--- src/rtl/aes_spi_slave.sv ---
// aes_spi_slave: oversampled SPI mode-0 slave that collects an AES command frame,
// launches the attached core and serves the 128-bit result back on a read frame.
module aes_spi_slave #(
  parameter int Nk = 8,
  parameter int Nr = Nk + 6
) (
  input  logic               clk,
  input  logic               rst,
  input  logic               sck,
  input  logic               cs_n,
  input  logic               mosi,
  output logic               miso,
  output logic [127:0]       aes_data,
  output logic [Nk*32-1:0]   aes_key,
  output logic               aes_enc_start,
  output logic               aes_dec_start,
  input  logic               aes_done,
  input  logic [127:0]       aes_result,
  output logic               busy,
  output logic               result_valid,
  output logic               frame_err
);

  localparam int KeyBits   = Nk * 32;
  localparam int PayBits   = 128 + KeyBits;
  localparam int FrameBits = 8 + PayBits;
  localparam int CntW      = $clog2(FrameBits + 1);

  localparam logic [CntW-1:0] CntOpc  = CntW'(8);
  localparam logic [CntW-1:0] CntFull = CntW'(FrameBits);
  localparam logic [7:0]      OpEnc   = 8'hA5;
  localparam logic [7:0]      OpDec   = 8'h5A;
  localparam logic [7:0]      OpRd    = 8'h3C;

  if (!(Nk == 4 || Nk == 6 || Nk == 8) || Nr != Nk + 6) begin : g_param_check
    $error("aes_spi_slave: Nk must be 4, 6 or 8 and Nr must equal Nk+6");
  end

  typedef enum logic [2:0] {
    IDLE       = 3'd0,
    RX_CMD     = 3'd1,
    RX_PAYLOAD = 3'd2,
    TX_RESULT  = 3'd3,
    LAUNCH     = 3'd4,
    WAIT_CORE  = 3'd5
  } state_t;

  logic [2:0]         sck_sync_r;
  logic [2:0]         cs_sync_r;
  logic [1:0]         mosi_sync_r;
  logic               sck_rise_r;
  logic               sck_fall_r;
  logic               cs_rise_r;
  logic               cs_fall_r;
  logic               mosi_bit_r;
  logic [CntW-1:0]    bit_cnt_r;
  logic [PayBits-1:0] rx_shift_r;
  logic [7:0]         opcode_r;
  logic [127:0]       result_r;
  logic [127:0]       tx_shift_r;
  state_t             state_r;
  state_t             state_nx_s;
  logic               launch_s;
  logic               err_set_s;
  logic               tx_load_s;
  logic               done_s;
  logic               busy_eff_s;
  logic               res_avail_s;
  logic [127:0]       snapshot_s;

  // A completion in the same clk as a frame decision is treated as already retired
  assign done_s      = aes_done & busy;
  assign busy_eff_s  = busy & ~aes_done;
  assign res_avail_s = result_valid | done_s;

  // Snapshot loaded into the serialiser when a read frame is decoded
  always_comb begin
    snapshot_s = 128'd0;
    if (done_s) begin
      snapshot_s = aes_result;
    end else if (result_valid) begin
      snapshot_s = result_r;
    end else begin
      snapshot_s = 128'd0;
    end
  end

  // Pin synchronisers with registered edge detection (cs_n idles high)
  always_ff @(posedge clk or negedge rst) begin
    if (!rst) begin
      sck_sync_r  <= 3'b000;
      cs_sync_r   <= 3'b111;
      mosi_sync_r <= 2'b00;
      sck_rise_r  <= 1'b0;
      sck_fall_r  <= 1'b0;
      cs_rise_r   <= 1'b0;
      cs_fall_r   <= 1'b0;
      mosi_bit_r  <= 1'b0;
    end else begin
      sck_sync_r  <= {sck_sync_r[1:0], sck};
      cs_sync_r   <= {cs_sync_r[1:0], cs_n};
      mosi_sync_r <= {mosi_sync_r[0], mosi};
      sck_rise_r  <= sck_sync_r[1] & ~sck_sync_r[2];
      sck_fall_r  <= ~sck_sync_r[1] & sck_sync_r[2];
      cs_rise_r   <= cs_sync_r[1] & ~cs_sync_r[2];
      cs_fall_r   <= ~cs_sync_r[1] & cs_sync_r[2];
      mosi_bit_r  <= mosi_sync_r[1];
    end
  end

  // Bit counter and receive shifter; the opcode falls off the top of a full frame
  always_ff @(posedge clk or negedge rst) begin
    if (!rst) begin
      bit_cnt_r  <= {CntW{1'b0}};
      rx_shift_r <= {PayBits{1'b0}};
      opcode_r   <= 8'h00;
    end else begin
      if (cs_fall_r) begin
        bit_cnt_r <= {CntW{1'b0}};
      end else if (sck_rise_r && !cs_sync_r[2] && bit_cnt_r != CntFull) begin
        bit_cnt_r  <= bit_cnt_r + CntW'(1);
        rx_shift_r <= {rx_shift_r[PayBits-2:0], mosi_bit_r};
      end
      if (state_r == RX_CMD && bit_cnt_r == CntOpc) begin
        opcode_r <= rx_shift_r[7:0];
      end
    end
  end

  // FSM state register
  always_ff @(posedge clk or negedge rst) begin
    if (!rst) begin
      state_r <= IDLE;
    end else begin
      state_r <= state_nx_s;
    end
  end

  // FSM next state and frame decisions
  always_comb begin
    state_nx_s = state_r;
    launch_s   = 1'b0;
    err_set_s  = 1'b0;
    tx_load_s  = 1'b0;
    case (state_r)
      IDLE: begin
        if (cs_fall_r) state_nx_s = RX_CMD;
        else           state_nx_s = IDLE;
      end
      RX_CMD: begin
        if (cs_rise_r) begin
          state_nx_s = IDLE;
          err_set_s  = 1'b1;
        end else if (bit_cnt_r == CntOpc) begin
          case (rx_shift_r[7:0])
            OpEnc, OpDec: state_nx_s = RX_PAYLOAD;
            OpRd: begin
              state_nx_s = TX_RESULT;
              tx_load_s  = 1'b1;
              err_set_s  = ~res_avail_s;
            end
            default: err_set_s = 1'b1;
          endcase
        end else begin
          state_nx_s = RX_CMD;
        end
      end
      RX_PAYLOAD: begin
        if (cs_rise_r) begin
          if (bit_cnt_r == CntFull && !busy_eff_s) begin
            state_nx_s = LAUNCH;
            launch_s   = 1'b1;
          end else begin
            state_nx_s = IDLE;
            err_set_s  = 1'b1;
          end
        end else begin
          state_nx_s = RX_PAYLOAD;
        end
      end
      TX_RESULT: begin
        if (cs_rise_r) state_nx_s = IDLE;
        else           state_nx_s = TX_RESULT;
      end
      LAUNCH: state_nx_s = WAIT_CORE;
      WAIT_CORE: begin
        // A new frame may start while the core is still running
        if (cs_fall_r)     state_nx_s = RX_CMD;
        else if (aes_done) state_nx_s = IDLE;
        else               state_nx_s = WAIT_CORE;
      end
      default: state_nx_s = IDLE;
    endcase
  end

  // Core launch, result capture and status flags
  always_ff @(posedge clk or negedge rst) begin
    if (!rst) begin
      aes_data      <= 128'd0;
      aes_key       <= {KeyBits{1'b0}};
      aes_enc_start <= 1'b0;
      aes_dec_start <= 1'b0;
      busy          <= 1'b0;
      result_valid  <= 1'b0;
      result_r      <= 128'd0;
      frame_err     <= 1'b0;
    end else begin
      aes_enc_start <= launch_s & (opcode_r != OpDec);
      aes_dec_start <= launch_s & (opcode_r == OpDec);
      if (done_s) begin
        result_r     <= aes_result;
        busy         <= 1'b0;
        result_valid <= 1'b1;
      end
      if (launch_s) begin
        aes_data     <= rx_shift_r[PayBits-1 -: 128];
        aes_key      <= rx_shift_r[KeyBits-1:0];
        busy         <= 1'b1;
        result_valid <= 1'b0;
      end
      if (cs_fall_r) begin
        frame_err <= 1'b0;
      end else if (err_set_s) begin
        frame_err <= 1'b1;
      end
    end
  end

  // Result serialiser: one bit per sck fall, zero-filled after the last bit
  always_ff @(posedge clk or negedge rst) begin
    if (!rst) begin
      tx_shift_r <= 128'd0;
      miso       <= 1'b0;
    end else if (tx_load_s) begin
      tx_shift_r <= snapshot_s;
      miso       <= 1'b0;
    end else if (state_r == TX_RESULT) begin
      if (sck_fall_r) begin
        miso       <= tx_shift_r[127];
        tx_shift_r <= {tx_shift_r[126:0], 1'b0};
      end
    end else begin
      miso <= 1'b0;
    end
  end

endmodule

--- config.mk ---
export PLATFORM = ihp-sg13g2
export DESIGN_NAME = aes_spi_slave
export DESIGN_NICKNAME = d
export VERILOG_FILES = /design/src/rtl/aes_spi_slave.sv
export SDC_FILE = /design/constraint.sdc
export NUM_CORES = 2
export LEC_CHECK = 0
export BUFFER_PORTS_ARGS = -buffer_cell sg13g2_buf_2
export CORE_MARGIN = 30
export CORE_UTILIZATION = 41
export CTS_CLUSTER_SIZE = 6
export DETAILED_ROUTE_END_ITERATION = 6
export GPL_ROUTABILITY_DRIVEN = 0
export HOLD_SLACK_MARGIN = 0.15
export SLEW_MARGIN = 20
export SYNTH_ARGS = -nofsm -noshare
export SYNTH_HDL_FRONTEND = slang
export SYNTH_SLANG_ARGS = --single-unit
--- constraint.sdc ---
create_clock -name clk -period 2 [get_ports clk]
set_clock_uncertainty 0.1 [all_clocks]
set_input_delay 0 -clock clk [delete_from_list [all_inputs] [get_ports clk]]
set_output_delay 0 -clock clk [all_outputs]
set_load 0.05 [all_outputs]
======== Word level (Yosys, flattened, before mapping) ========
Cells that the tools add are included.
W data, S select, Z words.
storage, ports and cells
  output and inout bits ................... 390
  word-level logic and storage cells ...... 108
  bits of input ports ..................... 134
  register bits after elaboration ......... 1063
operators by class
  multiplexer cells ....................... 39
  add/sub/neg operators ................... 1
  reductions and logical operators ........ 15
  bitwise operators ....................... 16
  eq/ne operators ......................... 15
operators with widths
  cell                   number
  $mux W128              5
  $mux W1                21
  $mux W3                6
  $mux W9                2
  $pmux W3 S6            1
  $eq A8 B7 Y1 const B   2
  $reduce_bool A2 Y1     5
  $add A9 B1 Y9 const B  1
  $eq A9 B4 Y1 const B   1
  $eq A9 B9 Y1 const B   1
  $ne A9 B9 Y1 const B   1
  $and A1 B1 Y1          8
  $eq A8 B6 Y1 const B   1
  $eq A8 B8 Y1 const B   1
  $ne A8 B7 Y1 const B   1
  $not A1 Y1             7
  $eq A3 B2 Y1 const B   2
  $eq A3 B3 Y1 const B   2
  $pmux W3 S2            1
  $ne A5 B3 Y1 const B   1
  $logic_and A1 B1 Y1    4
  $pmux W1 S2            2
  $reduce_and A2 Y1      2
  $eq A3 B1 Y1 const B   1
  other kinds (6)        7

======== Depth between registers and ports, before layout ========
  word-level depth ........................ 9
  gate-level depth with buffers ........... 10
  mapped depth without buffers ............ 5

======== Worst setup path before layout ========
OpenSTA, ideal clock, no wires.
  path type ............................... register -> register
  start ................................... register bit_cnt_r[5]
  end ..................................... register tx_shift_r[0]
  stages on the path, launching flop included .. 10
  path buffers ............................ 5
  arrival ................................. 1.277 ns
  library setup time ...................... 0.127 ns
  slack ................................... 0.496 ns
  period minus slack after synthesis ...... 1.504 ns
  data required time ...................... 1.773 ns
  cell sequence ........................... dfrbpq_1 > buf_8 > or4_1 > or4_1 > buf_1 > or4_1 > buf_4 > buf_4 > buf_4 > o21ai_1
on the way
  longest elaborated chain between the ends .. 6
  elaborated cells on any way between the ends .. 8
  classes of those cells .................. 1 x eq/ne; 4 x mux; 3 x reduce/logical
RTL lines
  element                       RTL line  source
  from (decl)                   56        logic [CntW-1:0] bit_cnt_r;
  from (signal assigned)        114       bit_cnt_r <= {CntW{1'b0}};
  from (signal assigned)        119       bit_cnt_r <= {CntW{1'b0}};
  from (signal assigned)        121       bit_cnt_r <= bit_cnt_r + CntW'(1);
  $eq A9 B4 Y1 (*)              154       end else if (bit_cnt_r == CntOpc) begin
  $mux W1 (*)                   154
  $mux W1 (*)                   151       if (cs_rise_r) begin
  $mux W1 (*)                   145       case (state_r)
  $reduce_bool A2 Y1 (no line)  n/a
  $reduce_and A2 Y1 (no line)   n/a
  to (signal assigned)          235       tx_shift_r <= snapshot_s;
  to (signal assigned)          240       tx_shift_r <= {tx_shift_r[126:0], 1'b0};
  to (decl)                     60        logic [127:0] tx_shift_r;
Every way passes the cells marked *; elsewhere a longest branch is shown, timed or not.
A chain may end at the register's enable or synchronous reset.

======== Worst setup path in the final report ========
  start ................................... input port aes_done
  end ..................................... register aes_key[142]
on the way
  longest elaborated chain between the ends .. 7
RTL lines
  element               RTL line  source
  from (decl)           17        input logic aes_done,
  $not A1 Y1            73        assign busy_eff_s = busy & ~aes_done;
  $and A1 B1 Y1         73
  $logic_not A1 Y1      170       if (bit_cnt_r == CntFull && !busy_eff_s) begin
  $logic_and A1 B1 Y1   170
  $mux W1               170
  $mux W1               169       if (cs_rise_r) begin
  $mux W1               145
  to (signal assigned)  200       aes_key <= {KeyBits{1'b0}};
  to (signal assigned)  217       aes_key <= rx_shift_r[KeyBits-1:0];
  to (decl)             14        output logic [Nk*32-1:0] aes_key,
No other way between the ends.

==> qor.yml <==
status: "finished, violations left"
violations: "fanout limit"
first_pass_iters: 5
cp.arrival_ns: 2.04
grt_util_metal3: 0.132
grt_max_degree: 17
hpwl_um: 111000
clk_latency_ns: 0.42
gr-usage-metal2: 0.190
synth_area_um2: 78800
ys_ff_latch: 1063
rsz0062_at_grt: "false"
overflow: 0
antenna_left: 0
grtUsageTotal: 0.0795
row_count: 115
dr_wl_metal4_um: 2020
area_growth_pct: 27.0
first_iter_violations: 942
synth_nets: 2906
drv_cap: 0
wl_metal3_um: 71400
power_density_nw_per_um2: 545
tap_cells: 0
final_cell_mix: "1,063 x dfrbpq_1, 1,030 x mux2_1, 600 x buf_2"
start_util: 0.414
io_buffer_count: 523
cts_tree: "done"
root_buffer: "buf_16"
min_path_type: "register to register"
die_area_um2: 248000
antenna_found_initial: 2
cp-end-kind: "register"
tns_ns: 0
seq_area_frac_synth: 0.661
vias: 25434
diodes: 0
ys_types: 28
drv_slew: 0
layout_setup_ws_ns: 0.147
grt_pass1_vias: 28449
drt-total-wl_um: 156000
worst_pin_slew_ns: 0.292
dp_worst_setup_slack_ns: -0.0159
grt_pass1_wl_um: 228000
die_w_um: 498
worst_setup_path_start_kind: "primary input"
top_usage_layer: "Metal2"
dieHeight_um: 498
final_common_cell: "dfrbpq_1"
clock_sink_count: 1063
viasPerCell: 6.11
cpMaxStageDelayCell: "dlygate4sd3_1"
crit_required_ns: 2.19
use_metal4: 0.00136
max_stage_delay_ns: 0.47
numCtsBuffers: 227
core_area_um2: 190000
fin_nets: 4284
period_needed_ns: 1.85
wl_per_cell_um: 37.5
drive_gt1_frac: 0.218
synthCells: 2772
yosys_warnings: 1
power.ir.vdd_worst_mv: 13.6
wl_metal2_um: 82700
htreeDepth: 5
io_pins: 524
setup_viol: 0
cp_max_fo: 8
relSlewSlack: 0.883
cp_cell_sequence: "dlygate4sd3_1 > buf_2 > dlygate4sd3_1 > nand2b_1 > nand3_1 > buf_4 > buf_8 > buf_4 > buf_1 > mux2_1"
max_freq_mhz: 540
clk_pin_slew_ns: 0.02
p_leak_nw: 6650
finalHoldViolCount: 0
fanout_violations: 1
syn_avg_cell_area_um2: 28.4
clock_path_buffers: 4
critPathKind: "primary input to register"
finalCritPeriodShare: 0.927
route.detailed.drc: 0
-- timing repair --
item                       in CTS  in global routing
setup endpoints to repair      39                 89
hold buffers                  303                  0
pin swaps                       0                  1
gates resized for setup         7                  0
setup buffers                   0                  1
hold endpoints to repair      493                  0
-- critical path, delay by kind of cell --
kind,cells,cell delay (ns)
multiplexers,1,0.22
AND/OR/NAND/NOR,2,0.28
buffers and inverters,7,1.53
-- registers in the layout (all words and copies together) (netlist names), 8 cells and up --
name and flops:
opcode_r 8, bit_cnt_r 9, aes_key 256, tx_shift_r 128
aes_data 128, result_r 128, rx_shift_r 384
-- cells in the mapped netlist --
master | number | area share
dfrbpq_1 | 1063 | 0.66
mux2_1 | 1030 | 0.24
nand2_1 | 264 | 0.024
o21ai_1 | 133 | 0.015
buf_8 | 44 | 0.013
buf_16 | 40 | 0.023
buf_4 | 40 | 0.0074
buf_1 | 39 | 0.0036
buf_2 | 25 | 0.0029
nor2_1 | 17 | 0.0016
and2_1 | 11 | 0.0013
nand3_1 | 10 | 0.0012
a21oi_1 | 6 | 0.00069
nand2b_1 | 6 | 0.00069
nor2b_1 | 6 | 0.00069
xor2_1 | 6 | 0.0011
inv_1 | 5 | 0.00035
nand4_1 | 5 | 0.00069
a22oi_1 | 4 | 0.00055
and3_1 | 4 | 0.00065
or4_1 | 3 | 0.00055
xnor2_1 | 3 | 0.00055
nor4_1 | 2 | 0.00028
or3_1 | 2 | 0.00032
and4_1 | 1 | 0.00018
nand3b_1 | 1 | 0.00016
nor3_1 | 1 | 0.00012
nor4_2 | 1 | 0.00028
-- layout make-up --
class / count / area (um2)
inverters: 5 / 27.2
clock inverters: 2 / 16.3
clock buffers: 241 / 10900
fillers: 9289 / 90300
flip-flops and latches: 1063 / 52100
repair buffers: 1337 / 14200
multi-input cells: 1516 / 22700
-- layer usage --
metal	up-vias	part of all wire
Metal1	13370	-
Metal3	227	0.46
Metal2	11831	0.53
Metal4	6	0.013
Metal5	-	0.00028
-- power by group --
group          total [mW]  internal [mW]  switching (mW)
combinational        1.14          0.611           0.525
clock                24.8           17.5            7.29
sequential           28.6           28.5          0.0731
-- kinds of logic after synthesis --
kind of cell	synth area share
XOR/XNOR	0.00166
multiplexers	0.237
buffers and inverters	0.0504
AND/OR/NAND/NOR	0.0329
flip-flops	0.661
AO/OA/AOI/OAI	0.0166
-- through the flow --
step,hold WS [ns],std cells,power [mW],cell area (um2),util
floorplan,-0.0678,2772,29.1,78800,-
global placement,0.0190,3613,29.6,84100,0.442
detailed placement,0.0184,3617,29.6,84100,0.442
CTS,0.158,4163,54.6,100000,0.525
global route,0.173,4164,55.6,100000,0.526
finish,0.152,4164,54.5,100000,0.526
-- final timing paths --
check / from / to / slack (ns) / depth (start not counted)
setup reg to reg: bit_cnt_r[5]$_DFFE_PN0P_ / tx_shift_r[122]$_DFFE_PN0P_ / 0.19 / 7
setup / recovery: aes_done / aes_key[142]$_DFFE_PN0P_ / 0.15 / 10
hold / removal: cs_sync_r[1]$_DFF_PN1_ / cs_rise_r$_DFF_PN0_ / 0.15 / 1
min in group asynchronous: rst / rx_shift_r[107]$_DFFE_PN0P_ / 0.24 / 3
max in group asynchronous: rst / result_r[47]$_DFFE_PN0P_ / 0.81 / 6
hold reg to reg: cs_sync_r[1]$_DFF_PN1_ / cs_rise_r$_DFF_PN0_ / 0.15 / 1
Note: power is estimated with default switching activity, not from simulation.
